File: config.mk
export PLATFORM = asap7
export DESIGN_NAME = rlink_cext_uart_bridge_flat
export DESIGN_NICKNAME = d
export VERILOG_FILES = /design/src/rtl/rlink_cext_uart_pkg.sv /design/src/rtl/rlink_cext_uart_if.sv /design/src/rtl/rlink_cext_uart_rx.sv /design/src/rtl/rlink_cext_uart_bridge.sv /design/src/flat_wrapper.sv
export SDC_FILE = /design/constraint.sdc
export NUM_CORES = 1
export LEC_CHECK = 0
export ABC_AREA = 1
export BUFFER_PORTS_ARGS = -buffer_cell BUFx4_ASAP7_75t_R
export CAP_MARGIN = 5
export CORE_UTILIZATION = 65
export CORNER = BC
export DETAILED_ROUTE_END_ITERATION = 8
export GPL_TIMING_DRIVEN = 0
export PLACE_DENSITY = 0.92
export SYNTH_ARGS = -nofsm -noshare
export SYNTH_HDL_FRONTEND = slang
export SYNTH_SLANG_ARGS = --single-unit
export TNS_END_PERCENT = 1
File: constraint.sdc
# times in ps, capacitances in fF
create_clock -name clk -period 610 [get_ports clk]
set_clock_uncertainty 20 [all_clocks]
set_input_delay 122 -clock clk [delete_from_list [all_inputs] [get_ports clk]]
set_output_delay 122 -clock clk [all_outputs]
set_load 1 [all_outputs]
File: src/rtl/rlink_cext_uart_pkg.sv
// Shared types for the rlink C-side <-> 8N1 UART bridge.
// Latency: n/a (types and constants only).
// Backpressure: n/a.
package rlink_cext_uart_pkg;

  // start + 8 data + stop
  localparam int unsigned BITS_PER_FRAME = 10;

  // index of the last data bit inside a frame (bit counter wraps after it)
  localparam logic [2:0] LAST_DATA_IDX = 3'(BITS_PER_FRAME - 3);

  typedef enum logic [1:0] {
    S_IDLE,
    S_START,
    S_DATA,
    S_STOP
  } tx_state_t;

  typedef enum logic [2:0] {
    R_IDLE,
    R_START,
    R_DATA,
    R_STOP,
    R_BREAK
  } rx_state_t;

endpackage

File: src/rtl/rlink_cext_uart_if.sv
// Byte-side interface between the C-side rlink stream and the UART bridge.
// Latency: n/a (wiring only).
// Backpressure: rx_hold=1 tells the master to keep rx_data/rx_val stable.
interface rlink_cext_uart_if;

  logic [7:0] rx_data;
  logic       rx_val;
  logic       rx_hold;
  logic [7:0] tx_data;
  logic       tx_ena;
  logic       rx_err;

  // bridge side
  modport slave (
    input  rx_data,
    input  rx_val,
    output rx_hold,
    output tx_data,
    output tx_ena,
    output rx_err
  );

  // C side
  modport master (
    output rx_data,
    output rx_val,
    input  rx_hold,
    input  tx_data,
    input  tx_ena,
    input  rx_err
  );

endinterface

File: src/rtl/rlink_cext_uart_rx.sv
// Deserializer: 8N1 line from the DUT into tx_data/tx_ena byte strobes.
// Latency: tx_ena 2+CDIV/2+9*CDIV+1 clocks after the first edge sampling rxd=0.
// Backpressure: none; the C side must take every tx_ena strobe.
module rlink_cext_uart_rx
  import rlink_cext_uart_pkg::*;
#(
  parameter int CDIV    = 16,
  parameter int CDWIDTH = 8
) (
  input  logic       clk,
  input  logic       reset_n,
  input  logic       i_rxd,
  output logic [7:0] o_tx_data,
  output logic       o_tx_ena,
  output logic       o_rx_err
);

  localparam logic [CDWIDTH-1:0] CNT_BIT  = CDWIDTH'(CDIV - 1);
  localparam logic [CDWIDTH-1:0] CNT_HALF = CDWIDTH'(CDIV / 2);

  logic               r_sync1;
  logic               r_sync2;
  logic               r_prev;
  rx_state_t          r_state;
  rx_state_t          w_state_nxt;
  logic [CDWIDTH-1:0] r_cnt;
  logic [CDWIDTH-1:0] w_cnt_nxt;
  logic [2:0]         r_idx;
  logic [2:0]         w_idx_nxt;
  logic [7:0]         r_shift;
  logic [7:0]         w_shift_nxt;
  logic [7:0]         r_tx_data;
  logic [7:0]         w_tx_data_nxt;
  logic               r_tx_ena;
  logic               w_tx_ena_nxt;
  logic               r_rx_err;
  logic               w_rx_err_nxt;
  logic               w_cnt_zero;

  assign w_cnt_zero = (r_cnt == '0);

  // Two-flop synchronizer plus one delayed copy for falling-edge detection;
  // all reset to the idle-high line level so reset never looks like a start.
  always_ff @(posedge clk or negedge reset_n) begin
    if (!reset_n) begin
      r_sync1 <= 1'b1;
      r_sync2 <= 1'b1;
      r_prev  <= 1'b1;
    end else begin
      r_sync1 <= i_rxd;
      r_sync2 <= r_sync1;
      r_prev  <= r_sync2;
    end
  end

  // Next-state and datapath for the receive FSM.
  always_comb begin
    w_state_nxt   = r_state;
    w_cnt_nxt     = r_cnt;
    w_idx_nxt     = r_idx;
    w_shift_nxt   = r_shift;
    w_tx_data_nxt = r_tx_data;
    w_tx_ena_nxt  = 1'b0;
    w_rx_err_nxt  = 1'b0;
    case (r_state)
      R_IDLE: begin
        if (r_prev && !r_sync2) begin
          w_state_nxt = R_START;
          w_cnt_nxt   = CNT_HALF;
        end
      end
      R_START: begin
        if (w_cnt_zero) begin
          if (r_sync2) begin
            // line went back high before mid start bit: treat as a glitch
            w_state_nxt = R_IDLE;
          end else begin
            w_state_nxt = R_DATA;
            w_cnt_nxt   = CNT_BIT;
            w_idx_nxt   = 3'd0;
          end
        end else begin
          w_cnt_nxt = r_cnt - CDWIDTH'(1);
        end
      end
      R_DATA: begin
        if (w_cnt_zero) begin
          w_shift_nxt = {r_sync2, r_shift[7:1]};
          w_cnt_nxt   = CNT_BIT;
          w_idx_nxt   = r_idx + 3'd1;
          if (r_idx == LAST_DATA_IDX) begin
            w_state_nxt = R_STOP;
          end
        end else begin
          w_cnt_nxt = r_cnt - CDWIDTH'(1);
        end
      end
      R_STOP: begin
        if (w_cnt_zero) begin
          if (r_sync2) begin
            w_tx_data_nxt = r_shift;
            w_tx_ena_nxt  = 1'b1;
            w_state_nxt   = R_IDLE;
          end else begin
            // missing stop bit: drop the byte and wait out the break
            w_rx_err_nxt = 1'b1;
            w_state_nxt  = R_BREAK;
          end
        end else begin
          w_cnt_nxt = r_cnt - CDWIDTH'(1);
        end
      end
      R_BREAK: begin
        if (r_sync2) begin
          w_state_nxt = R_IDLE;
        end
      end
      default: begin
        w_state_nxt = R_IDLE;
      end
    endcase
  end

  // Receive FSM state and datapath registers.
  always_ff @(posedge clk or negedge reset_n) begin
    if (!reset_n) begin
      r_state   <= R_IDLE;
      r_cnt     <= '0;
      r_idx     <= 3'd0;
      r_shift   <= 8'h00;
      r_tx_data <= 8'h00;
      r_tx_ena  <= 1'b0;
      r_rx_err  <= 1'b0;
    end else begin
      r_state   <= w_state_nxt;
      r_cnt     <= w_cnt_nxt;
      r_idx     <= w_idx_nxt;
      r_shift   <= w_shift_nxt;
      r_tx_data <= w_tx_data_nxt;
      r_tx_ena  <= w_tx_ena_nxt;
      r_rx_err  <= w_rx_err_nxt;
    end
  end

  assign o_tx_data = r_tx_data;
  assign o_tx_ena  = r_tx_ena;
  assign o_rx_err  = r_rx_err;

endmodule

File: src/rtl/rlink_cext_uart_bridge.sv
// Bridge between the rlink C-side byte stream and a DUT's 8N1 UART pins.
// Latency: txd start bit on the clock after accept; frame = 10*CDIV clocks.
// Backpressure: rx_hold=1 whenever the serializer is not idle; bytes held upstream.
module rlink_cext_uart_bridge
  import rlink_cext_uart_pkg::*;
#(
  parameter int CDIV    = 16,
  parameter int CDWIDTH = 8
) (
  input  logic              clk,
  input  logic              reset_n,
  rlink_cext_uart_if.slave  bus,
  output logic              txd,
  input  logic              rxd
);

  localparam logic [CDWIDTH-1:0] CNT_BIT = CDWIDTH'(CDIV - 1);

  tx_state_t          r_state;
  tx_state_t          w_state_nxt;
  logic [CDWIDTH-1:0] r_cnt;
  logic [CDWIDTH-1:0] w_cnt_nxt;
  logic [2:0]         r_idx;
  logic [2:0]         w_idx_nxt;
  logic [7:0]         r_shift;
  logic [7:0]         w_shift_nxt;
  logic               r_txd;
  logic               w_txd_nxt;
  logic               r_hold;
  logic               w_hold_nxt;
  logic               w_accept;
  logic               w_cnt_zero;
  logic [7:0]         w_tx_data;
  logic               w_tx_ena;
  logic               w_rx_err;

  // r_hold is only low in S_IDLE (and never in the first cycle after reset)
  assign w_accept   = bus.rx_val && !r_hold;
  assign w_cnt_zero = (r_cnt == '0);

  // Next-state and datapath for the transmit FSM; txd and rx_hold are
  // derived from the next state so both outputs come straight from flops.
  always_comb begin
    w_state_nxt = r_state;
    w_cnt_nxt   = r_cnt;
    w_idx_nxt   = r_idx;
    w_shift_nxt = r_shift;
    case (r_state)
      S_IDLE: begin
        if (w_accept) begin
          w_state_nxt = S_START;
          w_cnt_nxt   = CNT_BIT;
          w_shift_nxt = bus.rx_data;
        end
      end
      S_START: begin
        if (w_cnt_zero) begin
          w_state_nxt = S_DATA;
          w_cnt_nxt   = CNT_BIT;
          w_idx_nxt   = 3'd0;
        end else begin
          w_cnt_nxt = r_cnt - CDWIDTH'(1);
        end
      end
      S_DATA: begin
        if (w_cnt_zero) begin
          w_cnt_nxt   = CNT_BIT;
          w_shift_nxt = {1'b0, r_shift[7:1]};
          w_idx_nxt   = r_idx + 3'd1;
          if (r_idx == LAST_DATA_IDX) begin
            w_state_nxt = S_STOP;
          end
        end else begin
          w_cnt_nxt = r_cnt - CDWIDTH'(1);
        end
      end
      S_STOP: begin
        if (w_cnt_zero) begin
          w_state_nxt = S_IDLE;
        end else begin
          w_cnt_nxt = r_cnt - CDWIDTH'(1);
        end
      end
      default: begin
        w_state_nxt = S_IDLE;
      end
    endcase

    case (w_state_nxt)
      S_START: w_txd_nxt = 1'b0;
      S_DATA:  w_txd_nxt = w_shift_nxt[0];
      default: w_txd_nxt = 1'b1;
    endcase

    w_hold_nxt = (w_state_nxt != S_IDLE);
  end

  // Transmit FSM state, shifter and registered line/hold outputs.
  always_ff @(posedge clk or negedge reset_n) begin
    if (!reset_n) begin
      r_state <= S_IDLE;
      r_cnt   <= '0;
      r_idx   <= 3'd0;
      r_shift <= 8'h00;
      r_txd   <= 1'b1;
      r_hold  <= 1'b1;
    end else begin
      r_state <= w_state_nxt;
      r_cnt   <= w_cnt_nxt;
      r_idx   <= w_idx_nxt;
      r_shift <= w_shift_nxt;
      r_txd   <= w_txd_nxt;
      r_hold  <= w_hold_nxt;
    end
  end

  assign txd         = r_txd;
  assign bus.rx_hold = r_hold;

  rlink_cext_uart_rx #(
    .CDIV    (CDIV),
    .CDWIDTH (CDWIDTH)
  ) u_rx (
    .clk       (clk),
    .reset_n   (reset_n),
    .i_rxd     (rxd),
    .o_tx_data (w_tx_data),
    .o_tx_ena  (w_tx_ena),
    .o_rx_err  (w_rx_err)
  );

  assign bus.tx_data = w_tx_data;
  assign bus.tx_ena  = w_tx_ena;
  assign bus.rx_err  = w_rx_err;

endmodule

File: src/flat_wrapper.sv
// flat-port wrapper written by rule: the top's interface ports become plain ports
module rlink_cext_uart_bridge_flat import rlink_cext_uart_pkg::*;
#(
  parameter int CDIV    = 16,
  parameter int CDWIDTH = 8
)
  (clk, reset_n, txd, rxd, bus_rx_data, bus_rx_val, bus_rx_hold, bus_tx_data, bus_tx_ena, bus_rx_err);
  rlink_cext_uart_if bus_i ();
  input  logic clk;
  input  logic reset_n;
  output logic txd;
  input  logic rxd;
  input wire logic [$bits(bus_i.rx_data)-1:0] bus_rx_data;
  input wire logic [$bits(bus_i.rx_val)-1:0] bus_rx_val;
  output wire logic [$bits(bus_i.rx_hold)-1:0] bus_rx_hold;
  output wire logic [$bits(bus_i.tx_data)-1:0] bus_tx_data;
  output wire logic [$bits(bus_i.tx_ena)-1:0] bus_tx_ena;
  output wire logic [$bits(bus_i.rx_err)-1:0] bus_rx_err;
  assign bus_i.rx_data = bus_rx_data;
  assign bus_i.rx_val = bus_rx_val;
  assign bus_rx_hold = bus_i.rx_hold;
  assign bus_tx_data = bus_i.tx_data;
  assign bus_tx_ena = bus_i.tx_ena;
  assign bus_rx_err = bus_i.rx_err;
  rlink_cext_uart_bridge #(.CDIV(CDIV), .CDWIDTH(CDWIDTH)) u_core (.clk(clk), .reset_n(reset_n), .bus(bus_i), .txd(txd), .rxd(rxd));
endmodule
# Word level (Yosys, flattened, before mapping)
# Cells that the tools add are included.
# Widths: inputs -> output; s select.
[op_classes] n_addsub=4 n_reduce_logical=22 n_eq_ne=24 n_mux=42
[ops] op="$mux 8" count=10
[ops] op="$mux 3" count=12
[ops] op="$pmux 8 s4" count=1
[ops] op="$pmux 8 s3" count=1
[ops] op="$ne 2x2->1 const B" count=9
[ops] op="$logic_not 8->1" count=2
[ops] op="$pmux 8 s2" count=1
[ops] op="$sub 8x1->8 const B" count=2
[ops] op="$pmux 3 s5" count=1
[ops] op="$mux 2" count=6
[ops] op="$pmux 3 s2" count=2
[ops] op="$eq 3x3->1 const B" count=3
[ops] op="$reduce_and 3->1" count=3
[ops] op="$pmux 2 s4" count=1
[ops] op="$reduce_and 4->1" count=2
[ops] op="$reduce_bool 2->1" count=4
[ops] op="$add 3x1->3 const B" count=2
[ops] op="$eq 2x2->1 const B" count=3
[ops] op="$eq 3x2->1 const B" count=2
[ops] op="$mux 1" count=6
[ops] op="$ne 2x1->1 const B" count=3
[ops] op="$reduce_and 6->1" count=1
[ops] op="$eq 2x1->1 const B" count=2
[ops] op="$reduce_and 2->1" count=2
[ops] op="9 further kinds" count=11
[word_totals] elab_cells=109 ff_bits=58 in_bits=12

# Depth between registers and ports, before layout
# Gate-level depths: netlist of the first run.
[logic_depth] ltp_word=6 depth_mapped=10

# By module
# From an unflattened synthesis of the first run, not the netlist that was laid out.
[hier_totals] hier_cells=340 hier_area_um2=50.461
[by_module_without_submodules] mod="rlink_cext_uart_rx" instances=1 seq_area_each_um2=13.268 area_each_um2=28.110 cells_per_inst=189
[by_module_without_submodules] mod="rlink_cext_uart_bridge" instances=1 seq_area_each_um2=8.719 area_each_um2=22.351 cells_per_inst=151

# Worst setup path after synthesis of the first run
# OpenSTA, ideal clock, no wires.
[synth_path] path_kind="input port to flip-flop" from="in bus_rx_val" to="reg u_core.r_cnt[2]" cell_stages=6 n_path_buf=0 setup_time_ps=15.2 setup_slack_ps=357.0 arrival_time_ps=217.8 cell_sequence="NAND2x1 > NOR2x2 > INVx1 > NAND2x2 > NOR2x2 > AOI21x1"
[synth_via] elab_chain_len=3
[synth_lines] element="start, declared" line_no="flat_wrapper.sv:14" text="input wire logic [$bits(bus_i.rx_val)-1:0] bus_rx_val;"
[synth_lines] element="$logic_and 1x1->1" line_no="rlink_cext_uart_bridge.sv:38" text="assign w_accept = bus.rx_val && !r_hold;"
[synth_lines] element="$ne 2x1->1 (no line)"
[synth_lines] element="$reduce_and 2->1 (no line)"
[synth_lines] element="end signal, assigned" line_no="rlink_cext_uart_bridge.sv:109" text="r_cnt <= w_cnt_nxt;"
[synth_lines] element="end, declared" line_no="rlink_cext_uart_bridge.sv:21" text="logic [CDWIDTH-1:0] r_cnt;"
# Every way passes these cells.
# A chain may end at the register's enable or synchronous reset.

# Final worst setup path of the first run
[layout_path] from="reg u_core.r_hold (netlist: u_core.bus.rx_hold)" to="out bus_rx_hold"
[layout_rtl] element="start, declared" line_no="rlink_cext_uart_bridge.sv:29" text="logic r_hold;"
[layout_rtl] element="start signal, assigned" line_no="rlink_cext_uart_bridge.sv:113" text="r_hold <= w_hold_nxt;"
[layout_rtl] element="end, declared" line_no="flat_wrapper.sv:15" text="output wire logic [$bits(bus_i.rx_hold)-1:0] bus_rx_hold;"
# No word-level cell between the ends.

==> flow_metrics.py, run 1 <==
metrics = {
    "die": {
        "initial_core_util_pct": 67.54,
        "placementRows": 31,
        "die_x_um": 10.67,
        "die-area_um2": 113.8,
        "io_pins": 24,
        "die_y_um": 10.67,
        "core_area_um2": 72.32,
    },
    "sta": {
        "whs_ps": 11.46,
        "fmaxAchievable_mhz": 3858,
        "finalCritPeriodShare_pct": 42.50,
        "min_period_ps": 259.2,
        "hold_viol_final": 0,
        "setup_tns_ps": 0,
        "fin_ws_ps": 350.8,
        "rsz0062_at_grt": "false",
        "worst_pin_slew_ps": 116.2,
        "slew_viol_final": 0,
        "setup_viol": 0,
        "slew_headroom_pct": 63.69,
    },
    "worst_setup_path": {
        "endpoint_kind": "output port",
        "critPathMaxStageDelay_ps": 47,
        "r2r_cells": 7,
        "worstPathArrival_ps": 117,
        "required_ps": 468,
        "crit_family": "flip-flops",
        "path_cells": "INVx1 -> BUFx4",
        "start_kind": "flip-flop",
        "worstPathMaxFanout": 2,
        "slowest_stage": "DFFASRHQNx1",
        "critPathKind": "flip-flop to output port",
        "cp.depth": 2,
        "worst-path-buf-inv": 2,
    },
    "clock_network": {
        "postCtsSetupBuffers": 0,
        "htree_levels": 3,
        "clockBufferDepth": 2,
        "tritoncts": "done",
        "numCtsBuffers": 9,
        "root_buffer": "BUFx2",
        "insertion_delay_ps": 44,
        "cts_resized": 0,
        "clock-sinks": 58,
        "hold_buffers": 0,
        "clkTransAtPathRegs_ps": 21,
    },
    "pwr": {
        "seqPwrFrac_pct": 32.4,
        "comb_power_share_pct": 39.1,
        "power_density_nw_per_um2": 7200,
        "switching_share_pct": 40.88,
        "p_int_w": 0.0002438,
        "power_switching_w": 0.0001686,
        "power.share.clock_pct": 28.5,
        "p_leak_nw": 29.63,
        "peakVddDrop_mv": 2.196,
    },
    "logic_synthesis": {
        "yosysSeqAreaShare_pct": 45.01,
        "synth_top_cell_by_area": "DFFASRHQNx1",
        "yosys-top-cells-area": "DFFASRHQNx1, OAI21x1, NAND2x1",
        "ys_seq_elements": 58,
        "synth_top_area_share_pct": 45.01,
        "netlist_instances": 347,
        "ys.warnings.count": 1,
        "synth.distinct_cells": 29,
        "avgSynthCellArea_um2": 0.1408,
        "synth_area_um2": 48.84,
    },
    "detailed_routing": {
        "wl_um": 734,
        "wl_m4_um": 65,
        "wl_m3_um": 371,
        "firstDrtPassIters": 4,
        "vias": 3093,
        "antenna_left": 0,
        "wl_per_cell_um": 1.453,
        "drcViolationCount": 0,
        "via_per_inst": 6.125,
        "top_layer": "M5",
        "drt_iter0_markers": 93,
        "wl_m2_um": 278,
    },
    "outcome": {
        "status": "finished, final reports clean",
    },
    "global_routing": {
        "grt_pass1_vias": 2886,
        "grt_max_degree": 59,
        "grt_pass1_wl_um": 1281,
        "overflow": 0,
        "grt_usage_pct": 8.624,
    },
    "run": {
        "drv_cap": 0,
    },
    "finish": {
        "fillers": 336,
        "final_cell_area_um2": 57.28,
        "final_util_pct": 79.21,
        "layout-drive-gt1-share_pct": 19.41,
        "area_delta_synth_final_pct": 17.28,
        "nNetsFinal": 450,
        "diodes": 0,
    },
    "placed_design": {
        "place_ws_ps": 326.5,
        "dpl_cell_area_um2": 55.49,
        "routabilityCongestion": 0.5252,
        "hpwl_um": 535.6,
        "io_buffers": 23,
    },
    "hold_path": {
        "holdCritPathClass": "flip-flop to flip-flop",
        "min_path_cells": 1,
    },
}
## registers in the layout, indices dropped and copies added, names as in the netlist
signal	count
u_core.u_rx.o_rx_err	1
u_core.r_cnt	8
u_core.u_rx.o_tx_data	8
u_core.r_idx	3
u_core.u_rx.o_tx_ena	1
u_core.u_rx.r_cnt	8
u_core.bus.rx_hold	1
u_core.r_state	2
u_core.u_rx.r_state	3
u_core.u_rx.r_prev	1
u_core.u_rx.r_shift	8
u_core.r_shift	8
u_core.u_rx.r_sync2	1
u_core.txd	1
u_core.u_rx.r_sync1	1
u_core.u_rx.r_idx	3
## logic make-up after synthesis
family	count (synthesis)	share of synthesized area, %
other	1	0.08955
buffers and inverters	69	7.284
xor gates and xnor gates	5	1.642
and+or+nand+nor	128	26.24
AOI/OAI and AO/OA	86	19.73
DFF	58	45.01
## worst reg2reg max path, stage by stage (launching register included)
cell and delay [ps]:
DFFASRHQNx1 61, NAND2x2 23, NOR2x2 15, NAND2x2 26, NOR2x2 24, AOI21x1 39
NOR2x2 16, AOI21x1 10
## cell type report
type	instances	area, um^2	area share [%]
sequential	58	21.99	38.38
timing repair buffer	23	2.347	4.098
tie	58	2.537	4.429
multi-input combinational	219	23.26	40.60
inverter	61	2.756	4.810
buffer	8	0.8019	1.400
clock buffer	16	1.793	3.131
tap	62	1.808	3.156
## cells in the final DEF (no fill, tap or decap), types with 13 or more instances in the layout
cell / n
TIEHIx1: 58
AND3x1: 13
AO21x1: 18
AOI21x1: 15
BUFx2: 14
NAND2x1: 55
BUFx4: 23
INVx1: 57
OAI21x1: 42
DFFASRHQNx1: 58
NOR2x1: 19
## metrics by stage
step	power (W)	std cells
after global placement	0.0002941	489
after detailed placement	0.0002970	489
after floorplan	0.0002775	404
after global routing	0.0004271	505
final	0.0004125	505
after CTS	0.0004129	505
## metal layers
layer | track usage [%] | vias up
M2 | 20.49 | 1688
M3 | 17.08 | 158
M1 | - | 1223
M5 | 2.963 | 0
M7 | 0 | -
M4 | 1.839 | 24
M6 | 0 | 0
## final timing paths
check	slack (ps)	start	to
max reg2reg	363	u_core.r_cnt[2]$_DFFE_PN0P_	u_core.txd$_DFF_PN1_
min in group asynchronous	72	reset_n	u_core.r_cnt[5]$_DFFE_PN0P_
max in group asynchronous	445	reset_n	u_core.u_rx.r_prev$_DFF_PN1_
min	11	u_core.u_rx.r_sync1$_DFF_PN1_	u_core.u_rx.r_sync2$_DFF_PN1_
min reg2reg	11	u_core.u_rx.r_sync1$_DFF_PN1_	u_core.u_rx.r_sync2$_DFF_PN1_
max	351	u_core.bus.rx_hold$_DFF_PN1_	bus_rx_hold
## Yosys cell counts
cell	count
DFFASRHQNx1	58
INVx1	57
NAND2x1	55
OAI21x1	42
NOR2x1	19
AO21x1	18
AOI21x1	15
AND3x1	13
AND2x2	10
NAND3x1	8
NOR2x2	7
AOI22x1	6
NAND2x2	6
XOR2x2	5
OA21x2	4
BUFx2	3
NOR3x1	3
BUFx3	2
BUFx6f	2
INVx2	2
INVx3	2
OR2x2	2
OR3x1	2
AND4x1	1
AO22x1	1
BUFx4f	1
OR4x1	1
OR4x2	1
TIEHIx1	1
## power by group through the flow
stage / registers (W) / logic, W / clock network [W]
after floorplan: 0.000135 / 0.000143 / 0
after global placement: 0.000136 / 0.000158 / 0
after detailed placement: 0.000137 / 0.000161 / 0
after CTS: 0.000133 / 0.000161 / 0.000119
after global routing: 0.000135 / 0.000169 / 0.000124
final: 0.000134 / 0.000161 / 0.000118
Power figures use the tool's default switching activity.
==> run 2: changes to the inputs <==
- CORE_UTILIZATION: 65 -> 61
- PLACE_DENSITY: 0.92 -> 0.88
- clock period: 610 -> 264 ps (I/O delays scaled with it)
==> run 2 against run 1 <==
Against the previous run:
- combinational power increased by 130%
- cell count is 0.59% higher
- non-clock buffer count up 2
- count of clock-buffer cells in the layout is 1 lower
- critical path depth is 5 higher
- sequential cell count unchanged
- first-iteration DRC count down 7.5%
- total power up 130%
- largest power group unchanged
- via count rose by 0.36%
==> flow_metrics.py, run 2 (synthesized netlist as in run 1, its figures left out) <==
metrics = {
    "global_routing": {
        "grt_max_degree": 59,
        "grt_usage_pct": 7.971,
        "grt_pass1_vias": 2949,
        "overflow": 0,
        "grt_pass1_wl_um": 1276,
    },
    "pwr": {
        "switching_share_pct": 40.72,
        "power_switching_w": 0.0003899,
        "power.share.clock_pct": 28.9,
        "power_w": 0.0009575,
        "peakVddDrop_mv": 4.937,
        "seqPwrFrac_pct": 32.2,
        "p_leak_nw": 29.75,
        "p_int_w": 0.0005676,
        "comb_power_share_pct": 38.8,
        "power_density_nw_per_um2": 16660,
    },
    "run": {
        "drv_cap": 0,
    },
    "worst_setup_path": {
        "critPathMaxStageDelay_ps": 61,
        "endpoint_kind": "flip-flop",
        "slowest_stage": "DFFASRHQNx1",
        "r2r-start": "u_core.r_cnt[2]$_DFFE_PN0P_",
        "worstPathMaxFanout": 8,
        "path_common_cell": "NOR2x2",
        "worstPathArrival_ps": 259,
        "critPathKind": "flip-flop to flip-flop",
        "start_kind": "flip-flop",
        "critPathLaunch": "u_core.r_cnt[2]$_DFFE_PN0P_",
        "required_ps": 274,
        "path_cells": "NAND2x2 -> NOR2x2 -> NAND2x2 -> NOR2x2 -> AOI21x1 -> NOR2x2 -> AOI21x1",
    },
    "outcome": {
        "status": "finished, final reports clean",
    },
    "sta": {
        "worst_pin_slew_ps": 119.0,
        "rsz0062_at_grt": "false",
        "setup_tns_ps": 0,
        "fmaxAchievable_mhz": 4017,
        "slew_headroom_pct": 62.82,
        "finalCritPeriodShare_pct": 94.29,
        "slew_viol_final": 0,
        "hold_viol_final": 0,
        "min_period_ps": 248.9,
        "setup_viol": 0,
    },
    "clock_network": {
        "insertion_delay_ps": 44,
        "clockBufferDepth": 2,
        "htree_levels": 3,
        "tritoncts": "done",
        "clkTransAtPathRegs_ps": 21,
        "postCtsSetupBuffers": 0,
        "root_buffer": "BUFx2",
        "clock-sinks": 58,
        "numCtsBuffers": 9,
    },
    "finish": {
        "layout-drive-gt1-share_pct": 19.59,
        "fillers": 387,
        "area_delta_synth_final_pct": 17.67,
        "final_cell_mix": "DFFASRHQNx1, TIEHIx1, INVx1",
        "nNetsFinal": 452,
        "diodes": 0,
    },
    "detailed_routing": {
        "drcViolationCount": 0,
        "drt_iter0_markers": 86,
        "antenna_left": 0,
        "firstDrtPassIters": 3,
        "via_per_inst": 6.110,
        "wl_um": 716,
        "vias": 3104,
        "wl_per_cell_um": 1.409,
    },
    "placed_design": {
        "hpwl_um": 536.2,
        "routabilityCongestion": 0.5215,
        "io_buffers": 23,
    },
    "die": {
        "die-area_um2": 119.9,
        "die_x_um": 10.95,
        "die_y_um": 10.95,
        "placementRows": 32,
        "initial_core_util_pct": 63.45,
        "core_area_um2": 76.98,
        "io_pins": 24,
    },
    "hold_path": {
        "holdCritPathClass": "primary input to async pin",
    },
}
## run 2: cell types whose count changed in the layout (fill, tap and decap cells not counted), sizes merged
| cell | change |
|---|---|
| BUF | +1 |
## run 2: area by class of cell
class                      instances  area [um^2]  share of cell area [%]
tie                               58        2.537                   4.414
tap                               64        1.866                   3.247
sequential                        58        21.99                   38.25
multi-input combinational        219        23.26                   40.46
timing repair buffer              25        2.493                   4.338
buffer                             8       0.8019                   1.395
clock buffer                      15        1.779                   3.095
inverter                          61        2.756                   4.795
## run 2: final timing paths
| check | endpoint | slack, ps | depth (start not counted) |
|---|---|---|---|
| hold / removal | u_core.r_cnt[6]$_DFFE_PN0P_ | 4 | 1 |
| max in group asynchronous | u_core.u_rx.r_prev$_DFF_PN1_ | 163 | 1 |
| min in group clk | u_core.r_shift[3]$_DFFE_PN0P_ | 4 | 3 |
| setup / recovery | u_core.txd$_DFF_PN1_ | 15 | 7 |
| hold reg to reg | u_core.u_rx.r_sync2$_DFF_PN1_ | 12 | 1 |
| setup reg to reg | u_core.txd$_DFF_PN1_ | 15 | 7 |
## run 2: per-layer routing
metal / vias up / GRT usage (%) / part of all wire (%) / routed length [um]
M7: - / 0 / 0 / 0
M6: 0 / 0 / 0 / 0
M5: 0 / 3.002 / 2.5 / 18
M4: 21 / 1.961 / 9.5 / 68
M3: 149 / 15.65 / 51 / 365
M2: 1708 / 18.55 / 37 / 264
M1: 1226 / - / - / -
## run 2: critical path: cells and delay by family (launching register included)
kind	cells	cell delay (ps)
AO/OA/AOI/OAI	2	49
flip-flops	1	61
AND/OR/NAND/NOR	5	101
## run 2: power by group through the flow
stage / clock network, W / logic [W] / registers [W]
CTS: 0.000279 / 0.000371 / 0.000308
global route: 0.000289 / 0.000388 / 0.000311
detailed placement: 0 / 0.000370 / 0.000316
global placement: 0 / 0.000365 / 0.000314
floorplan: 0 / 0.000330 / 0.000312
finish: 0.000277 / 0.000372 / 0.000309
## run 2: repair_timing
action,in CTS,in global routing
hold buffers,1,1
endpoints found under the hold margin,1,1
gates resized for setup,0,0
## run 2: through the flow
stage,hold slack [ps],cell area (um^2),std cells,util [%],setup slack (ps)
global route,2.412,57.47,508,74.66,6.721
CTS,1.086,57.40,507,74.56,15.62
detailed placement,11.96,55.55,491,72.16,19.83
global placement,11.92,55.55,491,72.16,23.06
finish,3.729,57.47,508,74.66,15.07
floorplan,7.008,51.34,404,-,35.48
==> run 3: changes to the inputs <==
- CORE_UTILIZATION: 61 -> 39
- PLACE_DENSITY: 0.88 -> 0.63
==> run 3 against run 2 <==
Against the previous run:
- largest power group unchanged
- total power increased by 0.51%
- core utilization decreased by 28 points
- routed wire length increased by 6.8%
- via count decreased by 1.8%
- sequential share of layout area decreased by 0.35 points
- critical path type unchanged
- non-clock buffer count unchanged
==> flow_metrics.py, run 3 (synthesized netlist as in run 1, its figures left out) <==
metrics = {
    "outcome": {
        "status": "finished, final reports clean",
    },
    "finish": {
        "nNetsFinal": 452,
        "layout-drive-gt1-share_pct": 19.59,
        "diodes": 0,
        "fillers": 629,
        "area_delta_synth_final_pct": 18.75,
        "instances_no_fill": 526,
        "final_cell_mix": "DFFASRHQNx1, TIEHIx1, INVx1",
        "final_cell_area_um2": 58.00,
    },
    "placed_design": {
        "io_buffers": 23,
        "hpwl_um": 561.3,
        "place_ws_ps": 18.70,
        "dpl_cell_area_um2": 56.07,
        "dp_cells": 509,
        "routabilityCongestion": 0.5266,
    },
    "clock_network": {
        "clock-sinks": 58,
        "root_buffer": "BUFx4",
        "clockBufferDepth": 2,
        "tritoncts": "done",
        "htree_levels": 3,
        "numCtsBuffers": 9,
        "insertion_delay_ps": 46,
        "clkTransAtPathRegs_ps": 15,
    },
    "die": {
        "core_area_um2": 123.1,
        "die_y_um": 13.19,
        "initial_core_util_pct": 39.66,
        "die_x_um": 13.19,
        "placementRows": 41,
        "io_pins": 24,
        "die-area_um2": 174.0,
    },
    "sta": {
        "setup_viol": 0,
        "slew_headroom_pct": 64.09,
        "slew_viol_final": 0,
        "finalCritPeriodShare_pct": 94.16,
        "hold_viol_final": 0,
        "fmaxAchievable_mhz": 4023,
        "min_period_ps": 248.6,
        "setup_tns_ps": 0,
        "rsz0062_at_grt": "false",
        "fin_ws_ps": 15.42,
        "worst_pin_slew_ps": 114.9,
    },
    "detailed_routing": {
        "wl_per_cell_um": 1.454,
        "firstDrtPassIters": 3,
        "antenna_left": 0,
        "vias": 3048,
        "drt_iter0_markers": 48,
        "drcViolationCount": 0,
        "via_per_inst": 5.795,
        "wl_um": 765,
    },
    "pwr": {
        "peakVddDrop_mv": 8.880,
        "p_leak_nw": 29.76,
        "power_w": 0.0009624,
        "power_density_nw_per_um2": 16590,
    },
    "worst_setup_path": {
        "worstPathArrival_ps": 260,
        "required_ps": 276,
        "start_kind": "flip-flop",
        "critPathKind": "flip-flop to flip-flop",
        "endpoint_kind": "flip-flop",
        "worstPathMaxFanout": 8,
    },
    "global_routing": {
        "grt_usage_pct": 5.819,
        "grt_max_degree": 59,
        "grt_pass1_vias": 2958,
        "overflow": 0,
        "grt_pass1_wl_um": 1321,
    },
    "hold_path": {
        "holdCritPathClass": "primary input to async pin",
    },
    "run": {
        "drv_cap": 0,
    },
}
[run 3: report_power, final]
group	internal [W]	switching [W]	leakage [nW]
registers	0.000272	0.0000384	6.15
logic	0.000138	0.000235	22.2
clock network	0.000160	0.000120	1.43
total	0.000569	0.000393	29.8
[run 3: cell type report]
| class | instances | area, um^2 | share of cell area (%) |
|---|---|---|---|
| Inverter | 61 | 2.756 | 4.751 |
| Multi-Input combinational cell | 219 | 23.26 | 40.10 |
| Tie cell | 58 | 2.537 | 4.374 |
| Clock inverter | 1 | 0.07290 | 0.1257 |
| Timing Repair Buffer | 25 | 2.493 | 4.299 |
| Clock buffer | 14 | 1.706 | 2.941 |
| Buffer | 8 | 0.8019 | 1.383 |
| Tap cell | 82 | 2.391 | 4.123 |
| Sequential cell | 58 | 21.99 | 37.91 |
[run 3: critical path, stage by stage, from the launching register on]
cell	delay [ps]
DFFASRHQNx1	59
NAND2x2	22
NOR2x2	15
NAND2x2	26
NOR2x2	22
AOI21x1	40
NOR2x2	16
AOI21x1	10
[run 3: worst paths after layout]
check | cells past startpoint | slack (ps) | startpoint | end
setup / recovery | 7 | 15 | u_core.r_cnt[2]$_DFFE_PN0P_ | u_core.txd$_DFF_PN1_
hold / removal | 1 | 4 | reset_n | u_core.u_rx.r_idx[0]$_DFFE_PN0P_
setup reg to reg | 7 | 15 | u_core.r_cnt[2]$_DFFE_PN0P_ | u_core.txd$_DFF_PN1_
hold reg to reg | 1 | 8 | u_core.u_rx.r_sync1$_DFF_PN1_ | u_core.u_rx.r_sync2$_DFF_PN1_
max in group asynchronous | 1 | 164 | reset_n | u_core.txd$_DFF_PN1_
min in group clk | 3 | 4 | bus_rx_data[6] | u_core.r_shift[6]$_DFFE_PN0P_
[run 3: routing by layer]
layer | wire, um | global-route usage (%) | up-vias
M7 | 0 | 0 | -
M6 | 0 | 0 | 0
M5 | 28 | 2.858 | 0
M4 | 40 | 1.695 | 27
M3 | 380 | 11.40 | 87
M2 | 314 | 12.77 | 1708
M1 | - | - | 1226
[run 3: repair_timing]
| action | 4_1_cts | 5_1_grt |
|---|---|---|
| setup buffers | 0 | 0 |
| hold endpoints to repair | 1 | 1 |
| resized for setup | 0 | 0 |
| hold buffers | 1 | 1 |
[run 3: per-stage QoR]
step / utilization [%] / hold slack [ps]
floorplan: - / 7.008
global placement: 45.54 / 11.13
detailed placement: 45.54 / 11.48
CTS: 47.04 / 1.056
global route: 47.10 / 1.190
finish: 47.10 / 3.538
